**src/rtl/edge_pulse_array_if.sv**
```systemverilog
// Bundles the per-channel level inputs, edge mode, flag clears and pulse/flag
// outputs of edge_pulse_array.
interface edge_pulse_array_if #(
    parameter int CHANNELS = 4
);
    logic [CHANNELS-1:0] input_signal;
    logic [1:0]          mode;
    logic [CHANNELS-1:0] clear_flags;
    logic [CHANNELS-1:0] output_signal;
    logic [CHANNELS-1:0] edge_flags;
    logic                any_pulse;

    modport master (
        output input_signal, mode, clear_flags,
        input  output_signal, edge_flags, any_pulse
    );

    modport slave (
        input  input_signal, mode, clear_flags,
        output output_signal, edge_flags, any_pulse
    );
endinterface

```
**src/rtl/edge_pulse_array.sv**
```systemverilog
// Multi-channel edge-to-pulse generator: optional synchroniser and debounce per
// channel, selectable edge mode, retriggerable stretched pulses, sticky flags.
module edge_pulse_array #(
    parameter int CHANNELS        = 4,
    parameter int SYNC_STAGES     = 2,
    parameter int DEBOUNCE_CYCLES = 0,
    parameter int PULSE_LEN       = 1
) (
    input  logic            clk,
    input  logic            rst,
    edge_pulse_array_if.slave bus
);

    localparam int N  = (DEBOUNCE_CYCLES > 1) ? DEBOUNCE_CYCLES : 1;
    localparam int CW = $clog2(N) + 1;
    localparam int PW = $clog2(PULSE_LEN) + 1;
    localparam logic [CW-1:0] CNT_LAST  = CW'(N - 1);
    localparam logic [PW-1:0] PCNT_LOAD = PW'(PULSE_LEN - 1);

    logic [CHANNELS-1:0] s;
    logic [CHANNELS-1:0] d_vec;
    logic [CHANNELS-1:0] d_prev_reg;
    logic [CHANNELS-1:0] rise;
    logic [CHANNELS-1:0] fall;
    logic [CHANNELS-1:0] evt;
    logic [CHANNELS-1:0] pulse_next;
    logic [CHANNELS-1:0] pulse_reg;
    logic [CHANNELS-1:0] flag_reg;
    logic                any_reg;

    genvar gi;
    generate
        for (gi = 0; gi < CHANNELS; gi++) begin : g_ch
            logic          d_reg;
            logic [CW-1:0] cnt_reg;
            logic [PW-1:0] pcnt_reg;

            if (SYNC_STAGES == 0) begin : g_nosync
                assign s[gi] = bus.input_signal[gi];
            end else begin : g_sync
                logic [SYNC_STAGES-1:0] sync_reg;
                always_ff @(posedge clk) begin
                    if (rst) begin
                        sync_reg <= '0;
                    end else begin
                        sync_reg <= SYNC_STAGES'({sync_reg, bus.input_signal[gi]});
                    end
                end
                assign s[gi] = sync_reg[SYNC_STAGES-1];
            end

            // A new level is accepted only after it has differed from d for N cycles.
            always_ff @(posedge clk) begin
                if (rst) begin
                    d_reg   <= 1'b0;
                    cnt_reg <= '0;
                end else if (s[gi] == d_reg) begin
                    cnt_reg <= '0;
                end else if (cnt_reg == CNT_LAST) begin
                    d_reg   <= s[gi];
                    cnt_reg <= '0;
                end else begin
                    cnt_reg <= cnt_reg + 1'b1;
                end
            end

            // An event reloads the stretch counter, so retriggers extend without a gap.
            always_ff @(posedge clk) begin
                if (rst) begin
                    pcnt_reg <= '0;
                end else if (evt[gi]) begin
                    pcnt_reg <= PCNT_LOAD;
                end else if (pcnt_reg != '0) begin
                    pcnt_reg <= pcnt_reg - 1'b1;
                end
            end

            assign d_vec[gi]      = d_reg;
            assign pulse_next[gi] = evt[gi] | (pcnt_reg != '0);
        end
    endgenerate

    assign rise = d_vec & ~d_prev_reg;
    assign fall = ~d_vec & d_prev_reg;

    always_comb begin
        evt = '0;
        case (bus.mode)
            2'b00:   evt = rise;
            2'b01:   evt = fall;
            2'b10:   evt = rise | fall;
            default: evt = '0;
        endcase
    end

    // Set takes priority over a same-cycle clear.
    always_ff @(posedge clk) begin
        if (rst) begin
            d_prev_reg <= '0;
            pulse_reg  <= '0;
            flag_reg   <= '0;
            any_reg    <= 1'b0;
        end else begin
            d_prev_reg <= d_vec;
            pulse_reg  <= pulse_next;
            flag_reg   <= evt | (flag_reg & ~bus.clear_flags);
            any_reg    <= |pulse_next;
        end
    end

    assign bus.output_signal = pulse_reg;
    assign bus.edge_flags    = flag_reg;
    assign bus.any_pulse     = any_reg;

endmodule

```
**src/flat_wrapper.sv**
```systemverilog
// flat-port wrapper written by rule: the top's interface ports become plain ports
module edge_pulse_array_flat 
#(
    parameter int CHANNELS        = 4,
    parameter int SYNC_STAGES     = 2,
    parameter int DEBOUNCE_CYCLES = 0,
    parameter int PULSE_LEN       = 1
)
  (clk, rst, bus_input_signal, bus_mode, bus_clear_flags, bus_output_signal, bus_edge_flags, bus_any_pulse);
  edge_pulse_array_if #(.CHANNELS(CHANNELS)) bus_i ();
  input  logic clk;
  input  logic rst;
  input wire logic [$bits(bus_i.input_signal)-1:0] bus_input_signal;
  input wire logic [$bits(bus_i.mode)-1:0] bus_mode;
  input wire logic [$bits(bus_i.clear_flags)-1:0] bus_clear_flags;
  output wire logic [$bits(bus_i.output_signal)-1:0] bus_output_signal;
  output wire logic [$bits(bus_i.edge_flags)-1:0] bus_edge_flags;
  output wire logic [$bits(bus_i.any_pulse)-1:0] bus_any_pulse;
  assign bus_i.input_signal = bus_input_signal;
  assign bus_i.mode = bus_mode;
  assign bus_i.clear_flags = bus_clear_flags;
  assign bus_output_signal = bus_i.output_signal;
  assign bus_edge_flags = bus_i.edge_flags;
  assign bus_any_pulse = bus_i.any_pulse;
  edge_pulse_array #(.CHANNELS(CHANNELS), .SYNC_STAGES(SYNC_STAGES), .DEBOUNCE_CYCLES(DEBOUNCE_CYCLES), .PULSE_LEN(PULSE_LEN)) u_core (.clk(clk), .rst(rst), .bus(bus_i));
endmodule
```
**config.mk**
```make
export PLATFORM = ihp-sg13g2
export DESIGN_NAME = edge_pulse_array_flat
export DESIGN_NICKNAME = d
export VERILOG_FILES = /design/src/rtl/edge_pulse_array_if.sv /design/src/rtl/edge_pulse_array.sv /design/src/flat_wrapper.sv
export SDC_FILE = /design/constraint.sdc
export NUM_CORES = 1
export LEC_CHECK = 0
export BUFFER_PORTS_ARGS = -buffer_cell sg13g2_buf_2
export CAP_MARGIN = 25
export CELL_PAD_IN_SITES_DETAIL_PLACEMENT = 0
export CELL_PAD_IN_SITES_GLOBAL_PLACEMENT = 1
export CORE_MARGIN = 20
export CORE_UTILIZATION = 48
export DETAILED_ROUTE_END_ITERATION = 8
export PLACE_DENSITY_LB_ADDON = 0.05
export SYNTH_ARGS = -nofsm -noshare
export SYNTH_HDL_FRONTEND = slang
export SYNTH_SLANG_ARGS = --single-unit
```
**constraint.sdc**
```tcl
create_clock -name clk -period 2.3 [get_ports clk]
set_input_delay 0.69 -clock clk [delete_from_list [all_inputs] [get_ports clk]]
set_output_delay 0.69 -clock clk [all_outputs]
set_load 0.02 [all_outputs]
```
==> flow_metrics.py, run 1 <==
metrics = {
    "cts": {
        "ctsHoldBuffers": 0,
        "clk_pin_slew_ps": 60,
        "tritoncts": "done",
        "cts_setup_buffers": 0,
        "worstSkewPairLatency_ps": 240,
        "clock_path_buffers": 2,
        "clock-root-buffer": "buf_2",
        "htreeDepth": 3,
        "clkSinkCount": 33,
        "cts_resized": 0,
        "cts_buffers": 9,
    },
    "floorplanning": {
        "die-area_sq_um": 11500,
        "core-area_sq_um": 4290,
        "placementRows": 17,
        "start_util": 0.503,
        "dieHeight_microns": 107,
        "tap_cells": 0,
        "io_pins": 21,
        "die_w_microns": 107,
    },
    "setup_path": {
        "worst_setup_path_end_kind": "output port",
        "crit_buf_inv": 1,
        "reg2reg_to": "u_core.bus.any_pulse",
        "path_cells": "buf_2",
        "critPathMaxStageDelay_ps": 200,
        "worstPathArrival_ps": 550,
        "r2r-start": "u_core.g_ch[2].d_reg",
        "crit_slowest_cell": "dfrbpq_1",
        "rrSetupSlack_ps": 1530,
        "critPathTopFamily": "flip-flops",
        "path_max_fanout": 2,
        "worstSetupStartpointType": "flop",
        "required_ps": 1610,
        "worst-setup-path-type": "flop to output port",
        "reg2reg_depth": 4,
    },
    "layout": {
        "antenna_cells": 0,
        "largest_reg_flops": 8,
        "final_cell_mix": "dfrbpq_1, tiehi, buf_2",
        "nets": 176,
        "final_layout_size_suffix_gt1_frac": 0.172,
        "syn_to_final_growth_pct": 27.1,
    },
    "yosys": {
        "ys_warn_count": 1,
        "ys_ff_latch": 33,
        "ys_types": 13,
        "seq_area_frac_synth": 0.750,
        "syn-cell-area_sq_um": 2160,
        "synth_area_leaders": "dfrbpq_1, nor2b_1, a21oi_1",
        "yosysTopAreaCellShare": 0.750,
        "syn_area_per_cell_sq_um": 22.9,
        "synthCells": 94,
        "synth_largest_area_cell": "dfrbpq_1",
    },
    "sta": {
        "grt_setup_unrepaired": "false",
        "fmax_mhz": 810,
        "hold_viol_final": 0,
        "finalClockSkew_ps": 5.64,
        "period_share": 0.537,
        "fin_setup_tns_ps": 0,
        "slew_violations": 0,
        "drv_fanout": 0,
        "tightestPinTransition_ps": 177,
        "whs_ps": 263,
        "layout_min_cycle_time_ps": 1240,
        "finalSetupViolCount": 0,
        "slew_headroom": 0.929,
    },
    "detailed_routing": {
        "route.final.wire_length_mm": 2.79,
        "ant_nets": 0,
        "dr_wl_metal3_mm": 1.13,
        "metal4_length_microns": 0,
        "avgViaCountPerCell": 4.20,
        "drcViolationCount": 0,
        "wl_metal2_mm": 1.67,
        "vias": 710,
        "drtPass1Iterations": 3,
        "wl_per_cell_microns": 16.5,
        "drtIter0Drc": 16,
    },
    "worst_hold_path": {
        "hold_path_end": "u_core.g_ch[2].g_sync.sync_reg[1]",
        "hp-class": "flop to flop",
        "hold_depth": 1,
        "min_from": "u_core.g_ch[2].g_sync.sync_reg[0]",
    },
    "global_route": {
        "grt_pass1_wl_mm": 4.62,
        "grt_util_all_layers": 0.0412,
        "grt_max_degree": 9,
        "grt_pass1_vias": 774,
        "grt-ovfl-total": 0,
        "antenna_found_initial": 0,
    },
    "placed_design": {
        "gp_congestion": 0.474,
        "dpl.hpwl_mm": 2.05,
        "port_buffers": 20,
    },
    "status": {
        "status": "finished, final reports clean",
    },
    "job": {
        "maxCapViolations": 0,
    },
    "pwr": {
        "vdd_ir_drop_max_v": 0.00204,
        "leakagePower_nw": 106,
        "power_density_nw_per_um2": 384,
    },
}
[layout make-up]
type                            count  area, sq um
Clock inverter                      7         38.1
Fill cell                         232         1550
Multi-Input combinational cell     52          481
Inverter                            4         21.8
Sequential cell                    33         1620
Tie cell                           41          298
Timing Repair Buffer               23          203
Clock buffer                        9         81.6
[stage by stage]
step,area [sq um],utilization,worst slack (ps),std cells,power (mW)
floorplan,2440,-,1010,133,0.831
global placement,2620,0.611,880,153,0.846
detailed placement,2620,0.611,831,153,0.847
CTS,2740,0.639,1050,169,1.06
global route,2740,0.639,1000,169,1.10
finish,2740,0.639,1060,169,1.05
[logic make-up after synthesis]
logic type / after synthesis / share of synthesized area
other: 2 / 0.00673
XOR/XNOR: 1 / 0.00673
buffers and inverters: 7 / 0.0202
flip-flops: 33 / 0.750
AND/OR/NAND/NOR: 34 / 0.141
AO/OA/AOI/OAI: 17 / 0.0749
[cells in the mapped netlist, drive strengths merged]
| cell type | n |
|---|---|
| a22oi | 4 |
| nand2 | 4 |
| buf | 3 |
| dfrbpq | 33 |
| tiehi | 1 |
| nand2b | 8 |
| xor2 | 1 |
| inv | 4 |
| a21oi | 13 |
| tielo | 1 |
| and4 | 2 |
| nor2b | 16 |
| nor2 | 4 |
[power by group]
group	switching [mW]	total (mW)	internal, mW
sequential	0.00443	0.794	0.790
combinational	0.0234	0.0420	0.0186
clock	0.130	0.216	0.0858
[worst max path at each step]
stage	start	endpoint	slack, ps	cells after the start
after floorplan	bus_mode[0]	u_core.bus.any_pulse	1010	4
after global placement	bus_mode[0]	u_core.bus.any_pulse	880	5
after detailed placement	bus_mode[0]	u_core.bus.any_pulse	830	5
after CTS	u_core.bus.edge_flags[0]	bus_edge_flags[0]	1050	1
after global routing	u_core.bus.edge_flags[0]	bus_edge_flags[0]	1000	1
final	u_core.bus.edge_flags[1]	bus_edge_flags[1]	1060	1
[layer usage]
metal / GRT usage / vias up / part of all wire
Metal3: 0.0591 / 0 / 0.40
Metal2: 0.113 / 276 / 0.60
Metal1: - / 434 / -
Metal4: 0 / 0 / 0
Metal5: 0 / - / 0
Power figures use the tool's default switching activity.
==> run 2: changes to the inputs <==
--- a/config.mk
+++ b/config.mk
@@ -10,7 +10,7 @@
 export CELL_PAD_IN_SITES_DETAIL_PLACEMENT = 0
 export CELL_PAD_IN_SITES_GLOBAL_PLACEMENT = 1
 export CORE_MARGIN = 20
-export CORE_UTILIZATION = 48
+export CORE_UTILIZATION = 44
 export DETAILED_ROUTE_END_ITERATION = 8
 export PLACE_DENSITY_LB_ADDON = 0.05
 export SYNTH_ARGS = -nofsm -noshare
==> constraint.sdc (replaced) <==
create_clock -name clk -period 1.2 [get_ports clk]
set_input_delay 0.36 -clock clk [delete_from_list [all_inputs] [get_ports clk]]
set_output_delay 0.36 -clock clk [all_outputs]
set_load 0.02 [all_outputs]
==> run 2 against run 1 <==
Compared with the run above:
- via count decreased by 0.28%
- die area increased by 5.6%
- critical endpoint is now u_core.bus.any_pulse
- global-route usage decreased by 0.36 points
- routed wire length increased by 3.3%
- sequential cell count unchanged
- largest power group unchanged
- largest cell class unchanged
- critical path depth increased by 4
- register-to-register slack got worse by 1100 ps
==> flow_metrics.py, run 2 (synthesized netlist as in run 1, its figures left out) <==
metrics = {
    "sta": {
        "period_share": 0.732,
        "slew_headroom": 0.939,
        "slew_violations": 0,
        "tightestPinTransition_ps": 152,
        "whs_ps": 261,
        "fin_setup_tns_ps": 0,
        "finalSetupViolCount": 0,
        "hold_viol_final": 0,
        "layout_min_cycle_time_ps": 878,
        "grt_setup_unrepaired": "false",
        "fmax_mhz": 1140,
        "finalClockSkew_ps": 1.59,
        "drv_fanout": 0,
    },
    "global_route": {
        "grt.metal4_usage": 0,
        "grt_pass1_wl_mm": 4.65,
        "grt_util_all_layers": 0.0376,
        "grtUsagemetal2": 0.0916,
        "grt_pass1_vias": 800,
        "grt-busiest-layer": "Metal2",
        "grt_use_metal3": 0.0623,
        "grt_max_degree": 9,
        "antenna_found_initial": 0,
        "grt-ovfl-total": 0,
    },
    "placed_design": {
        "gp_congestion": 0.494,
        "dpl.hpwl_mm": 2.19,
        "placed_cell_area_sq_um": 2630,
        "port_buffers": 20,
    },
    "layout": {
        "final_cell_mix": "dfrbpq_1, tiehi, buf_2",
        "final_layout_size_suffix_gt1_frac": 0.171,
        "nets": 177,
        "antenna_cells": 0,
        "final_util": 0.625,
        "n_fill_cell": 249,
        "largest_reg_flops": 8,
        "syn_to_final_growth_pct": 29.7,
        "final_area_sq_um": 2800,
    },
    "floorplanning": {
        "placementRows": 17,
        "tap_cells": 0,
        "io_pins": 21,
        "die_w_microns": 110,
        "core-area_sq_um": 4470,
        "dieHeight_microns": 110,
        "die-area_sq_um": 12100,
        "start_util": 0.482,
    },
    "cts": {
        "cts_buffers": 9,
        "clock-root-buffer": "buf_4",
        "tritoncts": "done",
        "htreeDepth": 3,
        "clk_pin_slew_ps": 40,
        "clkSinkCount": 33,
        "clock_path_buffers": 2,
        "cts_resized": 0,
        "ctsHoldBuffers": 0,
        "cts_setup_buffers": 0,
        "worstSkewPairLatency_ps": 210,
    },
    "setup_path": {
        "worst-setup-path-type": "input pin to flop",
        "worstPathArrival_ps": 970,
        "reg2reg_depth": 4,
        "worst_setup_path_end_kind": "flop",
        "worstSetupStartpointType": "input pin",
        "path_max_fanout": 5,
        "required_ps": 1300,
    },
    "worst_hold_path": {
        "hold_depth": 1,
        "hp-class": "flop to flop",
    },
    "status": {
        "status": "finished, final reports clean",
    },
    "pwr": {
        "leakagePower_nw": 113,
        "p_total_mw": 2.16,
        "power_density_nw_per_um2": 773,
        "vdd_ir_drop_max_v": 0.0130,
    },
    "detailed_routing": {
        "avgViaCountPerCell": 4.16,
        "drcViolationCount": 0,
        "route.final.wire_length_mm": 2.88,
        "vias": 708,
        "wl_per_cell_microns": 17.0,
        "ant_nets": 0,
        "drtPass1Iterations": 4,
        "drtIter0Drc": 31,
    },
    "job": {
        "maxCapViolations": 0,
    },
}
run 2: critical path, cell delays in order:
cell and delay [ps]:
buf_2 80, xor2_1 140, a22oi_1 150, and4_1 190, a21oi_1 60
run 2: cell type report:
cell class | count | area (sq um) | share of cell area
sequential | 33 | 1620 | 0.578
clock buffer | 9 | 131 | 0.0467
timing repair buffer | 24 | 210 | 0.0753
clock inverter | 7 | 38.1 | 0.0136
multi-input combinational | 52 | 481 | 0.172
tie | 41 | 298 | 0.106
inverter | 4 | 21.8 | 0.00779
run 2: final timing paths:
check / end / startpoint / slack (ps)
setup reg to reg: u_core.bus.any_pulse / u_core.g_ch[2].d_reg / 440
hold reg to reg: u_core.g_ch[2].g_sync.sync_reg[1] / u_core.g_ch[2].g_sync.sync_reg[0] / 260
hold / removal: u_core.g_ch[2].g_sync.sync_reg[1] / u_core.g_ch[2].g_sync.sync_reg[0] / 260
setup / recovery: u_core.bus.any_pulse / bus_mode[0] / 320
run 2: metal layers:
layer | wire [microns] | part of all wire | vias to the layer above
Metal1 | - | - | 438
Metal3 | 1200 | 0.42 | 5
Metal5 | 0 | 0 | -
Metal4 | 14 | 0.0049 | 0
Metal2 | 1670 | 0.58 | 265
run 2: metrics by stage:
stage,cells,setup WS [ps]
6_report,170,322
5_1_grt,170,289
4_1_cts,170,321
3_5_place_dp,154,96.6
3_3_place_gp,154,110
2_1_floorplan,133,243
run 2: power by group:
| group | switching, mW | internal [mW] |
|---|---|---|
| Combinational | 0.0442 | 0.0358 |
| Clock | 0.261 | 0.292 |
| Sequential | 0.00884 | 1.52 |
==> run 3: changes to the inputs <==
--- a/config.mk
+++ b/config.mk
@@ -5,6 +5,7 @@
 export SDC_FILE = /design/constraint.sdc
 export NUM_CORES = 1
 export LEC_CHECK = 0
+export ABC_AREA = 1
 export BUFFER_PORTS_ARGS = -buffer_cell sg13g2_buf_2
 export CAP_MARGIN = 25
 export CELL_PAD_IN_SITES_DETAIL_PLACEMENT = 0
==> constraint.sdc (replaced) <==
create_clock -name clk -period 0.84 [get_ports clk]
set_input_delay 0.252 -clock clk [delete_from_list [all_inputs] [get_ports clk]]
set_output_delay 0.252 -clock clk [all_outputs]
set_load 0.02 [all_outputs]
==> run 3 against run 2 <==
Compared with the run above:
- routed wire length increased by 0.52%
- first-iteration DRC count decreased by 3.2%
- cell area increased by 1.9%
- register-to-register slack got worse by 280 ps
- critical path type is now flop to output port
- critical endpoint is now bus_edge_flags[2]
- largest power group unchanged
- highest routed layer unchanged
==> flow_metrics.py, run 3 <==
metrics = {
    "layout": {
        "multi_input_area_sq_um": 492,
        "nets": 189,
        "syn_to_final_growth_pct": 28.9,
        "seqCellArea_sq_um": 1620,
        "final_layout_size_suffix_gt1_frac": 0.159,
        "n_fill_cell": 281,
        "antenna_cells": 0,
        "final_cell_mix": "dfrbpq_1, tiehi, inv_1, buf_2, nor2_1",
        "final_util": 0.593,
        "largest_reg_flops": 8,
    },
    "cts": {
        "clock_path_buffers": 2,
        "clk_pin_slew_ps": 40,
        "htreeDepth": 3,
        "cts_resized": 0,
        "ctsHoldBuffers": 0,
        "cts_buffers": 9,
        "tritoncts": "done",
        "clkSinkCount": 33,
        "worstSkewPairLatency_ps": 220,
        "cts_setup_buffers": 0,
        "clock-root-buffer": "buf_4",
    },
    "detailed_routing": {
        "route.final.wire_length_mm": 2.90,
        "wl_metal2_mm": 1.57,
        "drcViolationCount": 0,
        "drtIter0Drc": 30,
        "vias": 755,
        "dr_wl_metal3_mm": 1.26,
        "wl_per_cell_microns": 15.9,
        "avgViaCountPerCell": 4.15,
        "metal4_length_microns": 70,
        "drtPass1Iterations": 4,
        "ant_nets": 0,
    },
    "yosys": {
        "seq_area_frac_synth": 0.732,
        "synth_comb_area_leader": "simple AND/OR/NAND/NOR gates",
        "synth_compound_area_frac": 0.0534,
        "synth.most_common_cell": "dfrbpq_1",
        "yosys.area_share.xor_xnor": 0.00657,
        "synth_area_leaders": "dfrbpq_1, a21oi_1, and2_1",
        "ys_warn_count": 1,
        "yosysTopAreaCellShare": 0.732,
        "synthSimpleGateAreaFrac": 0.163,
        "synth_largest_area_cell": "dfrbpq_1",
        "synthCells": 106,
        "synth_mux_area_frac": 0,
        "ys_ff_latch": 33,
        "synthTopCellsByCount": "dfrbpq_1, inv_1, nor2_1",
        "syn-cell-area_sq_um": 2210,
        "ys_types": 16,
        "synth_ff_type": "dfrbpq_1",
        "syn_area_per_cell_sq_um": 20.8,
    },
    "global_route": {
        "grt_pass1_wl_mm": 4.82,
        "grt-ovfl-total": 0,
        "grt_max_degree": 9,
        "grt_util_all_layers": 0.0387,
        "antenna_found_initial": 0,
        "grt_pass1_vias": 807,
    },
    "setup_path": {
        "worstPathArrival_ps": 500,
        "crit_slowest_cell": "dfrbpq_1",
        "worst_setup_path_end_kind": "output port",
        "worst-setup-path-type": "flop to output port",
        "critPathMaxStageDelay_ps": 190,
        "path_max_fanout": 2,
        "worstSetupStartpointType": "flop",
        "crit_buf_inv": 1,
        "path_cells": "buf_2",
        "required_ps": 590,
        "critPathTopFamily": "flip-flops",
    },
    "floorplanning": {
        "die-area_sq_um": 12300,
        "start_util": 0.460,
        "die_w_microns": 111,
        "core-area_sq_um": 4800,
        "tap_cells": 0,
        "dieHeight_microns": 111,
        "placementRows": 18,
        "io_pins": 21,
    },
    "pwr": {
        "swShare": 0.150,
        "power.share.clock": 0.251,
        "vdd_ir_drop_max_v": 0.00724,
        "power_frac_comb": 0.046,
        "power_density_nw_per_um2": 1100,
        "leakagePower_nw": 130,
        "internal-power_mw": 2.67,
        "switching_power_uw": 470,
        "seq_power_share": 0.703,
    },
    "status": {
        "status": "finished, final reports clean",
    },
    "sta": {
        "finalClockSkew_ps": 3.82,
        "grt_setup_unrepaired": "false",
        "fmax_mhz": 1330,
        "slew_headroom": 0.930,
        "drv_fanout": 0,
        "finalSetupViolCount": 0,
        "tightestPinTransition_ps": 176,
        "fin_setup_tns_ps": 0,
        "layout_min_cycle_time_ps": 752,
        "hold_viol_final": 0,
        "period_share": 0.895,
        "slew_violations": 0,
    },
    "job": {
        "maxCapViolations": 0,
    },
    "worst_hold_path": {
        "hp-class": "input pin to flop",
    },
    "placed_design": {
        "gp_congestion": 0.483,
        "port_buffers": 20,
        "dpl.hpwl_mm": 2.18,
    },
}
==> run 3: changes by cell type after synthesis <==
cell | before | now
nand3b_1 | 0 | 1
and2_1 | 0 | 8
nor2b_1 | 16 | 8
a21oi_1 | 13 | 9
and4_1 | 2 | 0
nand3_1 | 0 | 7
buf_2 | 0 | 1
buf_1 | 3 | 1
o21ai_1 | 0 | 4
nor2_1 | 4 | 10
a22oi_1 | 4 | 0
nand2b_1 | 8 | 4
inv_1 | 4 | 13
==> run 3: power groups by stage <==
stage,logic (mW),clock network (mW),registers (mW)
floorplan,0.0783,0,2.24
global placement,0.140,0,2.23
detailed placement,0.143,0,2.23
CTS,0.144,0.823,2.21
global route,0.165,0.886,2.21
finish,0.143,0.788,2.21
==> run 3: worst paths after layout <==
kind / startpoint / end / slack, ps / cells past startpoint
worst max-delay path: u_core.bus.edge_flags[2] / bus_edge_flags[2] / 90 / 1
worst min-delay path: bus_input_signal[1] / u_core.g_ch[1].g_sync.sync_reg[0] / 190 / 2
worst max register to register: u_core.d_prev_reg[0] / u_core.bus.any_pulse / 160 / 6
worst min register to register: u_core.g_ch[3].g_sync.sync_reg[0] / u_core.g_ch[3].g_sync.sync_reg[1] / 260 / 1
==> run 3: per-layer routing <==
| metal | GRT usage | part of all wire |
|---|---|---|
| Metal5 | 0 | 0 |
| Metal4 | 0.000791 | 0.024 |
| Metal3 | 0.0584 | 0.43 |
| Metal2 | 0.102 | 0.54 |
==> run 3: cell type report <==
cell class                 count  area share
multi-input combinational     56       0.173
timing repair buffer          23      0.0713
sequential                    33       0.568
clock inverter                 7      0.0134
inverter                      13      0.0248
tie                           41       0.104
clock buffer                   9      0.0459
==> run 3: kinds of logic (layout without fill, tap and decap cells) <==
family / Yosys count / after routing
xor gates and xnor gates: 1 / 1
and+or+nand+nor: 42 / 42
other: 2 / 41
AOI/OAI and AO/OA: 13 / 13
buffers and inverters: 15 / 52
DFF: 33 / 33
==> run 3: per-stage QoR <==
step / hold slack (ps) / power (mW) / area [sq um] / std cells / worst slack [ps]
after floorplan: 246 / 2.32 / 2490 / 145 / 86.9
after global placement: 248 / 2.37 / 2680 / 166 / -79.9
after detailed placement: 255 / 2.37 / 2680 / 166 / -93.3
after CTS: 179 / 3.17 / 2850 / 182 / 72.1
after global routing: 171 / 3.26 / 2850 / 182 / 36.0
final: 187 / 3.14 / 2850 / 182 / 88.3
